**config.mk**
```make
export PLATFORM = ihp-sg13g2
export DESIGN_NAME = fetch_queue
export DESIGN_NICKNAME = d
export VERILOG_FILES = /design/src/rtl/fetch_pkg.sv /design/src/rtl/fetch_fifo.sv /design/src/rtl/fetch_queue.sv
export SDC_FILE = /design/constraint.sdc
export NUM_CORES = 1
export LEC_CHECK = 0
export ABC_AREA = 0
export BUFFER_PORTS_ARGS = -buffer_cell sg13g2_buf_4
export CAP_MARGIN = 20
export CORE_ASPECT_RATIO = 1.2
export CORE_MARGIN = 22
export CORE_UTILIZATION = 35
export CTS_CLUSTER_DIAMETER = 150
export DETAILED_ROUTE_END_ITERATION = 7
export GPL_ROUTABILITY_DRIVEN = 0
export MAX_ROUTING_LAYER = Metal4
export REMOVE_ABC_BUFFERS = 1
export SLEW_MARGIN = 40
export SYNTH_ARGS = -nofsm -noshare
export SYNTH_HDL_FRONTEND = slang
export SYNTH_HIERARCHICAL = 1
export SYNTH_SLANG_ARGS = --single-unit
```
**constraint.sdc**
```tcl
create_clock -name clk -period 1.8 [get_ports clk]
set_clock_uncertainty 0.1 [all_clocks]
set_input_delay 0.18 -clock clk [delete_from_list [all_inputs] [get_ports clk]]
set_output_delay 0.18 -clock clk [all_outputs]
set_load 0.02 [all_outputs]
```
**src/rtl/fetch_pkg.sv**
```systemverilog
// fetch_pkg: shared widths, default depth and the {pc, instr} FIFO entry type
package fetch_pkg;
  localparam int FETCH_PC_W    = 8;
  localparam int FETCH_INSTR_W = 8;
  localparam int FETCH_DEPTH   = 4;
  typedef struct packed {
    logic [FETCH_PC_W-1:0]    pc;
    logic [FETCH_INSTR_W-1:0] instr;
  } fetch_entry_t;
endpackage

```
**src/rtl/fetch_fifo.sv**
```systemverilog
// fetch_fifo: synchronous FIFO of fetch entries with flush
// Ports: clk, rst_n (sync active-low), push/din, pop, flush (empties the FIFO,
// overrides push/pop), head (entry at read pointer), count (occupancy 0..DEPTH).
module fetch_fifo import fetch_pkg::*; #(
  parameter int  DEPTH = FETCH_DEPTH,
  parameter type T     = fetch_entry_t
)(
  input  logic                     clk,
  input  logic                     rst_n,
  input  logic                     push,
  input  T                         din,
  input  logic                     pop,
  input  logic                     flush,
  output T                         head,
  output logic [$clog2(DEPTH):0]   count
);
  localparam int AW = $clog2(DEPTH);
  localparam int CW = AW + 1;
  T                mem_q [DEPTH];
  logic [AW-1:0]   wr_ptr_q, wr_ptr_d, rd_ptr_q, rd_ptr_d;
  logic [CW-1:0]   count_q, count_d;
  always_comb begin
    wr_ptr_d = flush ? '0 : push ? wr_ptr_q + AW'(1) : wr_ptr_q;
    rd_ptr_d = flush ? '0 : pop ? rd_ptr_q + AW'(1) : rd_ptr_q;
    count_d  = flush ? '0 : count_q + CW'(push) - CW'(pop);
  end
  // Storage is cleared on reset so the head reads as zero out of reset.
  always_ff @(posedge clk) begin
    if (!rst_n) begin
      wr_ptr_q <= '0;
      rd_ptr_q <= '0;
      count_q  <= '0;
      for (int i = 0; i < DEPTH; i++) mem_q[i] <= '0;
    end else begin
      wr_ptr_q <= wr_ptr_d;
      rd_ptr_q <= rd_ptr_d;
      count_q  <= count_d;
      if (push && !flush) mem_q[wr_ptr_q] <= din;
    end
  end
  assign head  = mem_q[rd_ptr_q];
  assign count = count_q;
endmodule

```
**src/rtl/fetch_queue.sv**
```systemverilog
// fetch_queue: instruction fetch stage with PC, credit-limited issue, response FIFO and redirect
// Ports: clk, rst_n (sync active-low); imem_addr/imem_en/imem_rdata (1-cycle-latency
// instruction memory); redirect_valid/redirect_pc (flush and restart); out_valid/out_ready/
// out_pc/out_instr (decode handshake). Optional FETCH_PERF_CNT_EN adds perf_stall_cnt,
// a saturating count of cycles with out_valid && !out_ready.
module fetch_queue import fetch_pkg::*; #(
  parameter int              PC_W     = FETCH_PC_W,
  parameter int              INSTR_W  = FETCH_INSTR_W,
  parameter int              DEPTH    = FETCH_DEPTH,
  parameter logic [PC_W-1:0] RESET_PC = '0
)(
  input  logic               clk,
  input  logic               rst_n,
  output logic [PC_W-1:0]    imem_addr,
  output logic               imem_en,
  input  logic [INSTR_W-1:0] imem_rdata,
  input  logic               redirect_valid,
  input  logic [PC_W-1:0]    redirect_pc,
  output logic               out_valid,
  input  logic               out_ready,
  output logic [PC_W-1:0]    out_pc,
  output logic [INSTR_W-1:0] out_instr
`ifdef FETCH_PERF_CNT_EN
  ,output logic [31:0]       perf_stall_cnt
`endif
);
  typedef struct packed {
    logic [PC_W-1:0]    pc;
    logic [INSTR_W-1:0] instr;
  } entry_t;
  logic [PC_W-1:0]        pc_q, pc_d, rsp_pc_q, rsp_pc_d;
  logic                   rsp_valid_q, rsp_valid_d;
  logic                   push, pop;
  logic [$clog2(DEPTH):0] count;
  entry_t                 push_data, head;
  // Credit counts the in-flight read so a push can never hit a full FIFO.
  assign imem_en   = rst_n && !redirect_valid && (int'(count) + int'(rsp_valid_q) < DEPTH);
  assign imem_addr = pc_q;
  assign push      = rsp_valid_q && !redirect_valid;
  assign out_valid = (count != '0) && !redirect_valid;
  assign pop       = out_valid && out_ready;
  assign push_data = '{pc: rsp_pc_q, instr: imem_rdata};
  assign out_pc    = head.pc;
  assign out_instr = head.instr;
  always_comb begin
    pc_d        = redirect_valid ? redirect_pc : imem_en ? pc_q + PC_W'(1) : pc_q;
    rsp_valid_d = imem_en;
    rsp_pc_d    = imem_en ? pc_q : rsp_pc_q;
  end
  always_ff @(posedge clk) begin
    if (!rst_n) begin
      pc_q        <= RESET_PC;
      rsp_valid_q <= 1'b0;
      rsp_pc_q    <= '0;
    end else begin
      pc_q        <= pc_d;
      rsp_valid_q <= rsp_valid_d;
      rsp_pc_q    <= rsp_pc_d;
    end
  end
  fetch_fifo #(.DEPTH(DEPTH), .T(entry_t)) u_fifo (
    .clk   (clk),
    .rst_n (rst_n),
    .push  (push),
    .din   (push_data),
    .pop   (pop),
    .flush (redirect_valid),
    .head  (head),
    .count (count)
  );
`ifdef FETCH_PERF_CNT_EN
  logic [31:0] perf_stall_cnt_q, perf_stall_cnt_d;
  always_comb perf_stall_cnt_d = (out_valid && !out_ready && perf_stall_cnt_q != '1) ? perf_stall_cnt_q + 32'd1 : perf_stall_cnt_q;
  always_ff @(posedge clk) begin
    if (!rst_n) perf_stall_cnt_q <= '0;
    else        perf_stall_cnt_q <= perf_stall_cnt_d;
  end
  assign perf_stall_cnt = perf_stall_cnt_q;
`endif
endmodule
```
==> results.sh, run 1 <==
export IMPL_status="complete, but fails checks"
export IMPL_violations="max-fanout violations"
export IMPL_min_period_over_period_pct=86.2
export IMPL_dr_wl_metal4_um=381
export IMPL_cp_end_kind="output pin"
export IMPL_critPathRequiredTime_ns=1.52
export IMPL_layout_cells_non_filler=582
export IMPL_tns_ns=0
export IMPL_min_path_type="primary input to flip-flop"
export IMPL_worst_slew_pin_slew_ns=0.309
export IMPL_vdd_drop_max_uv=9220
export IMPL_grt_pass1_wl_mm=23.0
export IMPL_drive_above_1_share_pct=13.2
export IMPL_synth_cells=404
export IMPL_wl_per_cell_um=24.8
export IMPL_synth_cell_types=33
export IMPL_nets=598
export IMPL_overflow=0
export IMPL_setup_ws_ns=0.248
export IMPL_cts_tree="done"
export IMPL_dr_wl_metal3_mm=6.33
export IMPL_synth_ff_type="dfrbpq_1"
export IMPL_cpPeakStageDelay_ns=0.35
export IMPL_cp_common_cell="buf_4"
export IMPL_area_delta_synth_final_pct=27.2
export IMPL_power_density_nw_per_um2=468
export IMPL_syn_area_per_cell_um2=20.4
export IMPL_arrival_ns=1.27
export IMPL_fp_coreArea_um2=23200
export IMPL_num_vias=3251
export IMPL_fill_cells=1345
export IMPL_yosys_register_bits=90
export IMPL_postCtsResizedCells=0
export IMPL_cts_setup_buffers=0
export IMPL_hold_viol=0
export IMPL_clockBufferDepth=2
export IMPL_grt_max_degree=17
export IMPL_grt_pass1_vias=3506
export IMPL_setup_viol_count_final=0
export IMPL_placed_area_um2=9550
export IMPL_clkSinkCount=90
export IMPL_via_per_inst=5.59
export IMPL_io_pins=46
export IMPL_metal2_length_mm=7.75
export IMPL_antenna_found_initial=0
export IMPL_die_area_um2=39100
export IMPL_hpwl_mm=11.2
export IMPL_layout_min_cycle_time_ns=1.55
export IMPL_clock_fmax_mhz=644
export IMPL_yosysWarnings=4
export IMPL_root_buffer="buf_8"
export IMPL_crit_path_top_delay_cell="dlygate4sd3_1"
export IMPL_initialDrtViolationCount=118
export IMPL_rsz0062_at_grt="no"
export IMPL_cp_cell_sequence="dlygate4sd3_1, buf_4, nand3_1, inv_4, buf_1, buf_4"
export IMPL_cp_max_fo=7
export IMPL_synth_seq_area_share_pct=53.5
export IMPL_slew_headroom_pct=87.7
export IMPL_cap_viol_max_count=0
export IMPL_fp_dieH_um=212
export IMPL_hold_buffers=10
export IMPL_grt_usage_pct=7.27
export IMPL_drc_errors=0
export IMPL_numCtsBuffers=17
export IMPL_ant_nets=0
export IMPL_pre_cts_ws_ns=0.354
export IMPL_clk_pin_slew_ns=0.03
export IMPL_cts_max_level=4
export IMPL_wirelength_mm=14.5
export IMPL_tap_cells=0
export IMPL_fp_dieW_um=184
export IMPL_initial_utilization_pct=35.5
export IMPL_insertion_delay_ns=0.29
export IMPL_firstDrtPassIters=4
export IMPL_rows=44
export IMPL_place_inst=549
export IMPL_diodes=0
export IMPL_path_class="primary input to output pin"
export IMPL_p_total_mw=4.91
export IMPL_slew_viol_final=0
export IMPL_fanout_violations=1
export IMPL_p_leak_nw=862
export IMPL_design_area_um2=10500
export IMPL_syn_cell_area_um2=8250
export IMPL_cp_start_kind="primary input"
export IMPL_portBuffers=45
==> final cells by class <==
cell class | instances | area [um^2] | share of cell area, %
multi-input cells | 264 | 3400 | 32.4
inverters | 20 | 116 | 1.11
repair buffers | 95 | 1130 | 10.8
flip-flops and latches | 90 | 4410 | 42.0
clock buffers | 17 | 749 | 7.14
tie cells | 90 | 653 | 6.23
clock inverters | 6 | 32.7 | 0.311
==> power breakdown <==
part           switching (mW)  internal (mW)
Sequential             0.0188           2.74
Combinational           0.111         0.0866
Clock                   0.614           1.34
Total                   0.743           4.16
==> state kept, by name, summed over array words and instances (netlist names), named ones only <==
| signal | cells |
|---|---|
| rsp_valid_q | 1 |
| rsp_pc_q | 8 |
| imem_addr | 8 |
| u_fifo/count | 3 |
| u_fifo/rd_ptr_q | 2 |
| u_fifo/mem_q | 64 |
| u_fifo/wr_ptr_q | 2 |
==> critical path, delay by kind of cell <==
kind | cells | cell delay (ns)
buffers and inverters | 5 | 0.81
and+or+nand+nor | 1 | 0.27
==> synthesized netlist by cell type, types with 3 or more instances <==
master | number | area (um^2)
buf_1 | 17 | 123
buf_8 | 5 | 118
nand4_1 | 3 | 32.7
mux2_1 | 52 | 943
buf_2 | 4 | 36.3
nand2_1 | 9 | 65.3
xnor2_1 | 4 | 58.1
dfrbpq_1 | 90 | 4410
inv_1 | 18 | 98.0
nor2b_1 | 4 | 36.3
nand3_1 | 27 | 245
nor2_1 | 16 | 116
xor2_1 | 3 | 43.5
and2_1 | 62 | 562
a22oi_1 | 5 | 54.2
o21ai_1 | 38 | 345
a21oi_1 | 10 | 90.7
mux4_1 | 16 | 610
==> path summary, 6_finish.rpt <==
check,startpoint,end,slack [ns],cells past startpoint
hold reg to reg,u_fifo/mem_q[3][6],u_fifo/mem_q[3][6],0.20,2
setup reg to reg,rsp_valid_q,u_fifo/mem_q[1][7],0.43,5
setup / recovery,rst_n,imem_en,0.25,6
hold / removal,redirect_pc[6],imem_addr[6],0.02,3
==> routing by layer <==
layer	global-route usage (%)	share of wire, %
Metal3	8.03	44
Metal2	13.6	54
Metal4	0	2.6
Metal5	-	0
==> cells in the final DEF (no fill, tap or decap) <==
master         synthesis  routed
nor2b_1                4       4
tiehi                  2      90
nor2_1                16      16
inv_4                  1       1
xnor2_1                4       4
a21oi_1               10      10
buf_1                 17      33
o21ai_1               38      38
inv_1                 18      24
buf_16                 0      16
buf_2                  4       5
nand4_1                3       3
nand2_1                9       9
inv_2                  1       1
a221oi_1               2       2
or2_1                  1       1
mux4_1                16      16
mux2_1                52      52
a22oi_1                5       5
and2_1                62      62
nor3_1                 2       2
nand2b_1               1       1
nand3_1               27      27
dfrbpq_1              90      90
xor2_1                 3       3
nor4_1                 1       1
dlygate4sd3_1          0      10
nor2_2                 1       1
and4_2                 1       1
and3_1                 2       2
buf_8                  5       1
nor4_2                 1       1
nor3_2                 2       2
nand2b_2               1       1
buf_4                  2      47
==> per-stage QoR <==
stage / utilization, % / hold slack, ns
floorplan: - / 0.167
global placement: 41.1 / 0.189
detailed placement: 41.1 / 0.191
CTS: 45.2 / 0.00940
global route: 45.2 / 0.0111
finish: 45.2 / 0.0246
==> kinds of logic after synthesis <==
group	synth area share (%)
other cells	0.176
flops	53.5
xor+xnor	1.23
simple gates	14.9
buf+inv	5.13
compound gates	6.29
mux	18.8
Note: power is estimated with default switching activity, not from simulation.
==> inputs of run 2 (changes only) <==
--- a/config.mk
+++ b/config.mk
@@ -15,6 +15,7 @@
 export DETAILED_ROUTE_END_ITERATION = 7
 export GPL_ROUTABILITY_DRIVEN = 0
 export MAX_ROUTING_LAYER = Metal4
+export PLACE_DENSITY = 0.58
 export REMOVE_ABC_BUFFERS = 1
 export SLEW_MARGIN = 40
 export SYNTH_ARGS = -nofsm -noshare
==> results.sh, run 2 (synthesis gave the netlist of run 1 again) <==
export IMPL_grt_use_metal2_pct=13.7
export IMPL_antenna_found_initial=0
export IMPL_fill_cells=1373
export IMPL_regArea_um2=4410
export IMPL_grt_usage_pct=7.47
export IMPL_rows=44
export IMPL_final_cell_mix="dfrbpq_1, tiehi, and2_1, mux2_1, buf_4"
export IMPL_min_path_type="primary input to flip-flop"
export IMPL_holdPathStages=3
export IMPL_ant_nets=0
export IMPL_pre_cts_ws_ns=0.291
export IMPL_drive_above_1_share_pct=12.8
export IMPL_grt_max_degree=17
export IMPL_path_class="flip-flop to output pin"
export IMPL_largest_register_ffs=64
export IMPL_grt_pass1_wl_mm=23.7
export IMPL_diodes=0
export IMPL_die_area_um2=39100
export IMPL_firstDrtPassIters=4
export IMPL_cp_num_buf_inv=2
export IMPL_cts_tree="done"
export IMPL_nets=601
export IMPL_cts_max_level=4
export IMPL_initialDrtViolationCount=95
export IMPL_min_period_over_period_pct=81.9
export IMPL_fanout_violations=1
export IMPL_p_leak_nw=860
export IMPL_area_delta_synth_final_pct=27.3
export IMPL_tap_cells=0
export IMPL_cap_viol_max_count=0
export IMPL_cpPeakStageDelay_ns=0.30
export IMPL_insertion_delay_ns=0.29
export IMPL_io_pins=46
export IMPL_tns_ns=0
export IMPL_r2r_end="u_fifo/mem_q[2][14]"
export IMPL_arrival_ns=1.19
export IMPL_globalRoutemetal4Util_pct=0
export IMPL_hold_ws_ns=0.00383
export IMPL_setup_ws_ns=0.325
export IMPL_status="complete, but fails checks"
export IMPL_wirelength_mm=14.8
export IMPL_setup_viol_count_final=0
export IMPL_max_flop_register="u_fifo/mem_q"
export IMPL_fp_dieH_um=212
export IMPL_cp_cell_sequence="buf_2, mux4_1, buf_4"
export IMPL_grt_metal3_usage_pct=8.46
export IMPL_layout_cells_non_filler=585
export IMPL_via_per_inst=5.56
export IMPL_r2r_setup_slack_ns=0.40
export IMPL_power_density_nw_per_um2=468
export IMPL_grt_busiest_layer="Metal2"
export IMPL_regToRegStartpoint="rsp_valid_q"
export IMPL_cp_max_fo=8
export IMPL_drc_errors=0
export IMPL_numCtsBuffers=17
export IMPL_clockBufferDepth=2
export IMPL_critPathTopFamily="buffers and inverters"
export IMPL_wl_per_cell_um=25.2
export IMPL_r2r_cells=5
export IMPL_overflow=0
export IMPL_hold_viol=0
export IMPL_worst_slew_pin_slew_ns=0.285
export IMPL_slew_viol_final=0
export IMPL_fp_coreArea_um2=23200
export IMPL_clkSinkCount=90
export IMPL_crit_path_top_delay_cell="mux4_1"
export IMPL_rsz0062_at_grt="no"
export IMPL_fp_dieW_um=184
export IMPL_initial_utilization_pct=35.5
export IMPL_cp_end_kind="output pin"
export IMPL_cp_start_kind="flip-flop"
export IMPL_p_total_mw=4.91
export IMPL_vdd_drop_max_uv=5870
export IMPL_slew_headroom_pct=88.6
export IMPL_clock_fmax_mhz=678
export IMPL_violations="max-fanout violations"
export IMPL_layout_min_cycle_time_ns=1.47
export IMPL_clk_pin_slew_ns=0.03
export IMPL_root_buffer="buf_8"
export IMPL_hpwl_mm=11.4
export IMPL_min_from="rst_n"
export IMPL_place_inst=553
export IMPL_holdPathEnd="rsp_pc_q[4]"
export IMPL_critPathRequiredTime_ns=1.52
export IMPL_num_vias=3251
export IMPL_portBuffers=45
export IMPL_grt_pass1_vias=3539
export IMPL_multiInputGateArea_um2=3400
run 2: metal layers:
layer | wire length (um) | part of all wire, % | vias up
Metal1 | - | - | 1760
Metal2 | 8110 | 55 | 1453
Metal3 | 6490 | 44 | 38
Metal4 | 151 | 1.0 | 0
Metal5 | 0 | 0 | -
run 2: through the flow:
stage | utilization, % | area [um^2]
floorplan | - | 8580
CTS | 45.2 | 10500
detailed placement | 41.2 | 9570
global route | 45.2 | 10500
global placement | 41.2 | 9570
finish | 45.2 | 10500
run 2: power by group:
group | total [mW] | switching (mW) | internal, mW
Sequential | 2.76 | 0.0191 | 2.74
Combinational | 0.194 | 0.110 | 0.0843
Clock | 1.96 | 0.620 | 1.34
Total | 4.91 | 0.749 | 4.16
run 2: final cells by class:
class	instances	area share, %
Sequential cell	90	42.0
Clock buffer	17	7.14
Tie cell	90	6.22
Clock inverter	6	0.311
Inverter	20	1.11
Timing Repair Buffer	98	10.8
Multi-Input combinational cell	264	32.4
run 2: timing repair:
item | 4_1_cts | 5_1_grt
hold endpoints to repair | 33 | 0
hold buffers | 9 | 0
setup buffers | 0 | 0
resized for setup | 0 | 0
run 2: worst max path at each step:
stage               depth (start not counted)             endpoint            from  slack (ns)
finish                                      3         out_instr[3]       flip-flop        0.33
global route                                3         out_instr[3]       flip-flop        0.22
CTS                                         3         out_instr[3]       flip-flop        0.28
detailed placement                          6   u_fifo/mem_q[2][0]  redirect_valid        0.29
global placement                            6  u_fifo/mem_q[2][14]  redirect_valid        0.29
floorplan                                   4   u_fifo/mem_q[0][0]     rsp_valid_q        0.04
run 2: worst register-to-register path, delay by kind of cell (launching register included):
family                 cells  stage delay [ns]
muxes                      1             0.18
DFF                        1             0.18
buffers and inverters      1             0.24
and+or+nand+nor            3             0.60
